## config.mk

```make
export PLATFORM = asap7
export DESIGN_NAME = nonce_scheduler
export DESIGN_NICKNAME = d
export VERILOG_FILES = /design/src/rtl/nonce_scheduler.sv
export SDC_FILE = /design/constraint.sdc
export NUM_CORES = 2
export LEC_CHECK = 0
export BUFFER_PORTS_ARGS = -buffer_cell BUFx4_ASAP7_75t_R
export CAP_MARGIN = 10
export CORE_AREA = 1 1 48.8 49
export CORNER = BC
export DETAILED_ROUTE_END_ITERATION = 8
export DIE_AREA = 0 0 49.8 50
export PLACE_DENSITY_LB_ADDON = 0.1
export SLEW_MARGIN = 20
export SYNTH_ARGS = -nofsm -noshare
export SYNTH_HDL_FRONTEND = slang
export SYNTH_SLANG_ARGS = --single-unit
export TNS_END_PERCENT = 50
```

## constraint.sdc

```tcl
# times in ps, capacitances in fF
create_clock -name clk -period 330 [get_ports clk]
set_clock_uncertainty 20 [all_clocks]
set_input_delay 16.5 -clock clk [delete_from_list [all_inputs] [get_ports clk]]
set_output_delay 16.5 -clock clk [all_outputs]
set_load 2 [all_outputs]
```

## src/rtl/nonce_scheduler.sv

```systemverilog
// rtl/nonce_scheduler.sv - mining job controller: nonce sweep, pipeline drain, result FIFO
// Optional time rolling is enabled by defining NONCE_SCHED_TIME_ROLL_EN.
module nonce_scheduler #(
    parameter int PIPE_DEPTH = 64,
    parameter int FIFO_DEPTH = 4,
    parameter int MAX_ROLL   = 15
) (
    input  logic         clk,
    input  logic         rst_n,
    input  logic         job_valid,
    output logic         job_ready,
    input  logic [255:0] job_midstate,
    input  logic [255:0] job_digest,
    input  logic [31:0]  job_merkle,
    input  logic [31:0]  job_time,
    input  logic [31:0]  job_target,
    input  logic [31:0]  job_nonce_start,
    input  logic [31:0]  job_nonce_end,
    input  logic         abort,
    output logic         hash_write_en,
    output logic [255:0] hash_digest_initial,
    output logic [255:0] hash_digest,
    output logic [31:0]  hash_merkle,
    output logic [31:0]  hash_time,
    output logic [31:0]  hash_target,
    output logic [31:0]  hash_nonce,
    input  logic         hash_valid,
    input  logic [31:0]  hash_time_out,
    input  logic [31:0]  hash_nonce_out,
    output logic         res_valid,
    input  logic         res_ready,
    output logic [31:0]  res_nonce,
    output logic [31:0]  res_time,
    output logic         busy,
    output logic [7:0]   status
);
    localparam int DW = $clog2(PIPE_DEPTH + 1);
    localparam int PW = (FIFO_DEPTH > 1) ? $clog2(FIFO_DEPTH) : 1;
    localparam int CW = PW + 1;

    typedef enum logic [1:0] {IDLE, SWEEP, DRAIN} state_t;
    state_t state, state_next;

    logic [31:0]   nonce_start, nonce_end;
    logic [DW-1:0] drain_cnt;
    logic          discard, alive, found, overflow;
    logic          at_end, roll_ok;
    logic          hit, push, pop;
    logic [PW-1:0] wr_ptr, rd_ptr;
    logic [CW-1:0] count, count_next;
    logic [31:0]   mem_nonce [FIFO_DEPTH];
    logic [31:0]   mem_time  [FIFO_DEPTH];

    assign at_end = (hash_nonce == nonce_end);

`ifdef NONCE_SCHED_TIME_ROLL_EN
    localparam int RW = (MAX_ROLL > 0) ? $clog2(MAX_ROLL + 1) : 1;
    logic [RW-1:0] roll;

    assign roll_ok = (roll < RW'(MAX_ROLL));

    always_ff @(posedge clk) begin
        if (!rst_n) begin
            roll <= '0;
        end else if (state == IDLE && job_valid) begin
            roll <= '0;
        end else if (state == SWEEP && !abort && at_end && roll_ok) begin
            roll <= roll + RW'(1);
        end
    end
`else
    // Rolling compiled out: MAX_ROLL is never negative, so roll_ok is constant 0.
    assign roll_ok = (MAX_ROLL < 0);
`endif

    always_comb begin
        state_next = state;
        case (state)
            IDLE:    if (job_valid) state_next = SWEEP;
            SWEEP:   if (abort || (at_end && !roll_ok)) state_next = DRAIN;
            DRAIN:   if (drain_cnt <= DW'(1)) state_next = IDLE;
            default: state_next = IDLE;
        endcase
    end

    always_ff @(posedge clk) begin
        if (!rst_n) begin
            state         <= IDLE;
            job_ready     <= 1'b1;
            busy          <= 1'b0;
            hash_write_en <= 1'b0;
        end else begin
            state         <= state_next;
            job_ready     <= (state_next == IDLE);
            busy          <= (state_next != IDLE);
            hash_write_en <= (state_next == SWEEP);
        end
    end

    always_ff @(posedge clk) begin
        if (!rst_n) begin
            hash_digest_initial <= '0;
            hash_digest         <= '0;
            hash_merkle         <= '0;
            hash_time           <= '0;
            hash_target         <= '0;
            hash_nonce          <= '0;
            nonce_start         <= '0;
            nonce_end           <= '0;
            drain_cnt           <= '0;
            discard             <= 1'b0;
            alive               <= 1'b0;
            found               <= 1'b0;
            overflow            <= 1'b0;
        end else begin
            alive <= 1'b1;
            case (state)
                IDLE: if (job_valid) begin
                    hash_digest_initial <= job_midstate;
                    hash_digest         <= job_digest;
                    hash_merkle         <= job_merkle;
                    hash_time           <= job_time;
                    hash_target         <= job_target;
                    hash_nonce          <= job_nonce_start;
                    nonce_start         <= job_nonce_start;
                    nonce_end           <= job_nonce_end;
                    found               <= 1'b0;
                    overflow            <= 1'b0;
                    discard             <= 1'b0;
                end
                SWEEP: begin
                    if (abort) begin
                        drain_cnt <= DW'(PIPE_DEPTH);
                        discard   <= 1'b1;
                    end else if (at_end) begin
                        if (roll_ok) begin
                            hash_nonce <= nonce_start;
                            hash_time  <= hash_time + 32'd1;
                        end else begin
                            drain_cnt <= DW'(PIPE_DEPTH);
                        end
                    end else begin
                        hash_nonce <= hash_nonce + 32'd1;
                    end
                end
                DRAIN: begin
                    if (abort) discard <= 1'b1;
                    if (drain_cnt != '0) drain_cnt <= drain_cnt - DW'(1);
                end
                default: ;
            endcase
            if (hit) begin
                found <= 1'b1;
                if (!push) overflow <= 1'b1;
            end
        end
    end

    // A full FIFO still accepts a hit when the head leaves in the same cycle.
    assign hit        = hash_valid && busy && !discard;
    assign pop        = res_valid && res_ready;
    assign push       = hit && ((count != CW'(FIFO_DEPTH)) || pop);
    assign count_next = count + CW'(push) - CW'(pop);

    always_ff @(posedge clk) begin
        if (!rst_n) begin
            wr_ptr    <= '0;
            rd_ptr    <= '0;
            count     <= '0;
            res_valid <= 1'b0;
            for (int i = 0; i < FIFO_DEPTH; i++) begin
                mem_nonce[i] <= '0;
                mem_time[i]  <= '0;
            end
        end else begin
            if (push) begin
                mem_nonce[wr_ptr] <= hash_nonce_out;
                mem_time[wr_ptr]  <= hash_time_out;
                wr_ptr            <= wr_ptr + PW'(1);
            end
            if (pop) rd_ptr <= rd_ptr + PW'(1);
            count     <= count_next;
            res_valid <= (count_next != '0);
        end
    end

    assign res_nonce = mem_nonce[rd_ptr];
    assign res_time  = mem_time[rd_ptr];
    assign status    = {alive, 4'b0000, overflow, found, busy};
endmodule

```

* Word level (Yosys, flattened, before mapping) *
Memory sizes are Yosys's and may differ from the RTL's. A register that Yosys moved wholly into a read port is not among the register bits.
Index checks and enable logic that the tools add are counted.

cells by class
  $add $sub $neg = 6
  magnitude comparators = 1
  equal/unequal tests = 11
  multiplexer cells = 36
  reduce and logical (&&, ||, !) cells = 25

operators by type and width
  operator                                                         number
  2-to-1 mux 32 bit                                                5
  case mux 32 bit (2 select lines)                                 1
  OR reduction 32 bit                                              2
  adder 32 x 1 -> 32 bit (second input constant)                   1
  equality test 32 bit                                             1
  2-to-1 mux 7 bit                                                 3
  2-to-1 mux 2 bit                                                 9
  2-to-1 mux 1 bit                                                 15
  case mux 7 bit (2 select lines)                                  1
  nonzero test 2 bit                                               6
  inequality test 2 bit (second input constant)                    4
  less-or-equal comparator 7 x 1 -> 1 bit (second input constant)  1
  nonzero test 7 bit                                               1
  subtractor 7 x 1 -> 7 bit (second input constant)                1
  inequality test 3 bit (second input constant)                    2
  case mux 2 bit (3 select lines)                                  1
  AND reduction 3 bit                                              2
  adder 2 x 1 -> 2 bit (second input constant)                     2
  equality test 2 x 1 -> 1 bit (second input constant)             2
  logical AND 1 bit                                                4
  logical NOT 2 bit                                                2
  AND reduction 2 bit                                              2
  AND reduction 4 bit                                              1
  adder 3 x 1 -> 3 bit                                             1
  8 further kinds                                                  9

storage, ports and cells
  register bits after elaboration = 696
  RAM bits = 256
  output and inout port bits = 716
  logic and storage cells = 101
  memories kept = 2

memory list
  name       words  width  rd ports  clocked after memory_dff  write ports  line  text
  mem_nonce  4      32     1         1                         4            51    logic [31:0] mem_nonce [FIFO_DEPTH];
  mem_time   4      32     1         1                         4            52    logic [31:0] mem_time [FIFO_DEPTH];

* Longest topological paths before layout *
  word-level depth = 8
  mapped depth = 9
  depth with buffers taken out = 9

* Least setup slack after synthesis *
OpenSTA, ideal clock, no wires.

  path type = reg-to-reg
  start point = register hash_nonce[13]
  end point = register hash_nonce[24]
  arrival time = 243.0 ps
  required time = 299.9 ps
  slack = 56.9 ps
  stages on the path, launching flop included = 7
  clock period less this slack = 273.1 ps
  path through = DFFHQNx1 OR4x2 OR5x1 OR3x2 OA21x2 AO222x2 OA211x2

between the ends
  longest elaborated chain between the ends = 4

RTL lines
  item                              line  text
  from (decl)                       26    output logic [31:0] hash_nonce,
  from (signal assigned)            124   hash_nonce <= job_nonce_start;
  from (signal assigned)            137   hash_nonce <= nonce_start;
  from (signal assigned)            143   hash_nonce <= hash_nonce + 32'd1;
  adder 32 x 1 -> 32 bit            143
  2-to-1 mux 32 bit                 135   end else if (at_end) begin
  2-to-1 mux 32 bit                 132   if (abort) begin
  case mux 32 bit (2 select lines)  117   case (state)

Parallel ways exist; a longest one is shown, timed or not. The select of a mux whose other input is x is not followed.
A chain may end at the register's enable or synchronous reset.

==> impl_metrics.json <==
{
  "clockRootBuffer": "BUFx16f_ASAP7_75t_R",
  "rrSetupSlack_ps": 13,
  "dieArea_sq_mm": 0.00249,
  "crit_type": "flop to primary output",
  "worst-endpoint-arrival_ps": 281,
  "num-nets-final": 9512,
  "total_of_buffers_placed_on_input_and_output_ports": 1453,
  "drt_iter0_markers": 985,
  "achievable-frequency_mhz": 3150,
  "fin_crit_sh": 0.963,
  "m4RoutedLength_um": 3780,
  "cts_buffer_depth": 3,
  "worst-path-max-fanout": 32,
  "syn_area_sq_um": 591,
  "fillers": 12400,
  "m2_wire_length_um": 9040,
  "critical_path.reg2reg.endpoint": "hash_target[23]",
  "critPathMaxStageDelay_ps": 58,
  "avgRoutedWirePerCell_um": 2.78,
  "route.antenna.remaining_nets": 0,
  "fin_crit_ps": 318,
  "part_of_the_power_in_the_clock_network": 0.336,
  "tritoncts_clock_tree": "done",
  "drive_above_1_share": 0.680,
  "crit_path_top_delay_cell": "DFFHQNx3_ASAP7_75t_R",
  "ys_top_cells_by_area": "DFFHQNx1_ASAP7_75t_R 47%, OA211x2_ASAP7_75t_R 14%, OR2x2_ASAP7_75t_R 9.2%",
  "worst_slew_pin_slew_ps": 220,
  "min_delay_path_depth": 3,
  "fp.dieW_um": 49.8,
  "avgSynthCellArea_sq_um": 0.126,
  "critPathLaunchType": "flop",
  "detail_route.drc_violations": 0,
  "max_cap_violations": 0,
  "netlist_top_cells_count": "953 x DFFHQNx1_ASAP7_75t_R, 925 x INVx1_ASAP7_75t_R, 723 x OA211x2_ASAP7_75t_R",
  "reg2reg_depth": 7,
  "detail_route.first_pass.iterations": 5,
  "tritoncts.num_buffers": 55,
  "maximum_number_of_pins_on_one_net_before_global_route_repair": 105,
  "failing_checks": "hold timing",
  "n_antenna_cell": 0,
  "cts.htree.levels": 2,
  "floorplan.rows": 177,
  "seq_power_share": 0.386,
  "cp_cell_sequence": "BUFx3 -> BUFx6f -> OA211x2 -> AO21x1 -> BUFx4",
  "m3RoutedLength_um": 10700,
  "final_critical_path_setup_slack_ps": 12.3,
  "insertion_delay_ps": 81,
  "ys_warn_count": 1,
  "clkSinkCount": 953,
  "cp.required_ps": 294,
  "dpl.hpwl_um": 18700,
  "globalplace.congestion": 0.607,
  "initial_util": 0.259,
  "r2r-start": "state[0]",
  "io_pins": 1458,
  "p_switching_w": 0.00323,
  "die_y_um": 50,
  "syn2layout_area_growth_pct": 64.8,
  "synth_largest_type_area_fraction": 0.470,
  "p_int_w": 0.00954,
  "synth.most_common_cell": "DFFHQNx1_ASAP7_75t_R",
  "final-max-slew-violation-count": 0,
  "postSynthRegisterBits": 953,
  "vias": 59600,
  "power.density_mw_per_mm2": 13100,
  "swShare": 0.253,
  "setup_viol": 0,
  "power.static_leakage_nw": 678,
  "tns_ps": 0,
  "grt_pass1_vias": 48800,
  "hp-start": "job_target[4]",
  "worstSetupEndpointType": "primary output",
  "path_clk_slew_ps": 16,
  "wl_um": 25700,
  "rsz0062_at_grt": "yes",
  "dp_slack_ps": 39.4,
  "grt_overflow": 0,
  "placeableCoreArea_sq_mm": 0.00228,
  "run_status": "finished, violations left",
  "timing_hold_violations_final": 163,
  "hold_ws_ps": -41.8,
  "postSynth.asyncResetShare": 0,
  "grt.total_usage": 0.115,
  "min_to": "hash_target[4]",
  "synth-seq-area-share": 0.470,
  "grt_first_pass_wirelength_um": 33900,
  "synth-main-ff-cell": "DFFHQNx1_ASAP7_75t_R",
  "post_synth_inst_count": 4678,
  "comb_power_share": 0.278,
  "max-slew-margin-rel": 0.312,
  "yosys.cell_types.count": 39,
  "peakVddDrop_mv": 6.95,
  "hold_path.class": "primary input to flop",
  "synth_largest_area_cell": "DFFHQNx1_ASAP7_75t_R",
  "route.detailed.vias_per_inst": 6.44
}
## stage by stage
| step | utilization | std cells | power (W) | area (sq um) | hold slack (ps) |
|---|---|---|---|---|---|
| after CTS | 0.377 | 7697 | 0.0123 | 861 | -61.6 |
| final | 0.427 | 9254 | 0.0128 | 975 | -41.8 |
| after detailed placement | 0.323 | 6312 | 0.00774 | 737 | 19.1 |
| after floorplan | - | 4681 | 0.00661 | 591 | -12.7 |
| after global routing | 0.427 | 9254 | 0.0131 | 975 | -46.2 |
| after global placement | 0.323 | 6312 | 0.00775 | 737 | 19.3 |
## logic make-up (layout without fill, tap and decap cells)
family,Yosys count,count (layout),synth area share
compound gates,1225,1225,0.227
xor+xnor,72,72,0.0195
fa+ha+maj,1,1,0.000345
buf+inv,1301,5431,0.115
flops,953,953,0.470
other cells,1,4,0.0000740
simple gates,1125,1125,0.168
## final cells by class
cell class,instances,area [sq um],share of cell area
multi-input cells,2423,245,0.252
clock inverters,9,0.758,0.000778
flip-flops and latches,953,278,0.285
tie cells,4,0.175,0.000180
clock buffers,90,29.0,0.0297
inverters,925,40.5,0.0415
well taps,443,12.9,0.0133
repair buffers,4407,368,0.378
## what timing repair did
item,4_1_cts,5_1_grt
pin swaps,0,32
resized for setup,2,3
hold buffers,1286,1543
hold endpoints to repair,951,679
endpoints found under the setup margin,18,78
setup buffers,0,14
## routing by layer
metal / global-route usage / share of wire / vias up
M7: 0 / 0 / -
M4: 0.0985 / 0.15 / 1066
M1: - / - / 23400
M3: 0.191 / 0.42 / 3362
M6: 0.00331 / 0.0015 / 6
M2: 0.221 / 0.35 / 31800
M5: 0.0685 / 0.083 / 10
## how the worst max path moves through the flow
| stage | cells past startpoint | to | from |
|---|---|---|---|
| floorplan | 6 | hash_nonce[24] | hash_nonce[13] |
| finish | 5 | res_time[8] | flop |
| global route | 7 | res_nonce[10] | flop |
| CTS | 4 | res_nonce[21] | flop |
| global placement | 6 | hash_nonce[24] | hash_nonce[2] |
| detailed placement | 6 | hash_nonce[24] | hash_nonce[2] |
## state kept, by name, summed over array words and instances (netlist names), 2 cells and up, named ones only
name	cells
count	3
drain_cnt	7
hash_digest	256
hash_digest_initial	256
hash_merkle	32
hash_nonce	32
hash_target	32
hash_time	32
mem_nonce	128
mem_time	128
nonce_end	32
rd_ptr	2
state	2
wr_ptr	2
## worst max-delay path, delay by kind of cell (launching register included)
| kind | cells | cell delay (ps) |
|---|---|---|
| AOI/OAI and AO/OA | 2 | 58 |
| buffers and inverters | 3 | 69 |
| DFF | 1 | 58 |
## power groups by stage
| stage | clock [W] | combinational [W] | sequential (W) |
|---|---|---|---|
| global route | 0.00448 | 0.00371 | 0.00494 |
| finish | 0.00430 | 0.00355 | 0.00493 |
| CTS | 0.00435 | 0.00305 | 0.00494 |
| detailed placement | 0 | 0.00267 | 0.00507 |
| floorplan | 0 | 0.00157 | 0.00504 |
| global placement | 0 | 0.00268 | 0.00507 |
## placed cells by master (no fill, tap or decap), drive strengths merged, types with 71 or more instances in the layout
cell | netlist | final
NAND2 | 110 | 110
AO21 | 350 | 350
DFFHQN | 953 | 953
OA211 | 723 | 723
INV | 925 | 934
NOR2 | 81 | 81
AND3 | 211 | 211
OR2 | 619 | 619
AO22 | 71 | 71
BUF | 376 | 4497
No activity file was read; power rests on OpenSTA's default activity.
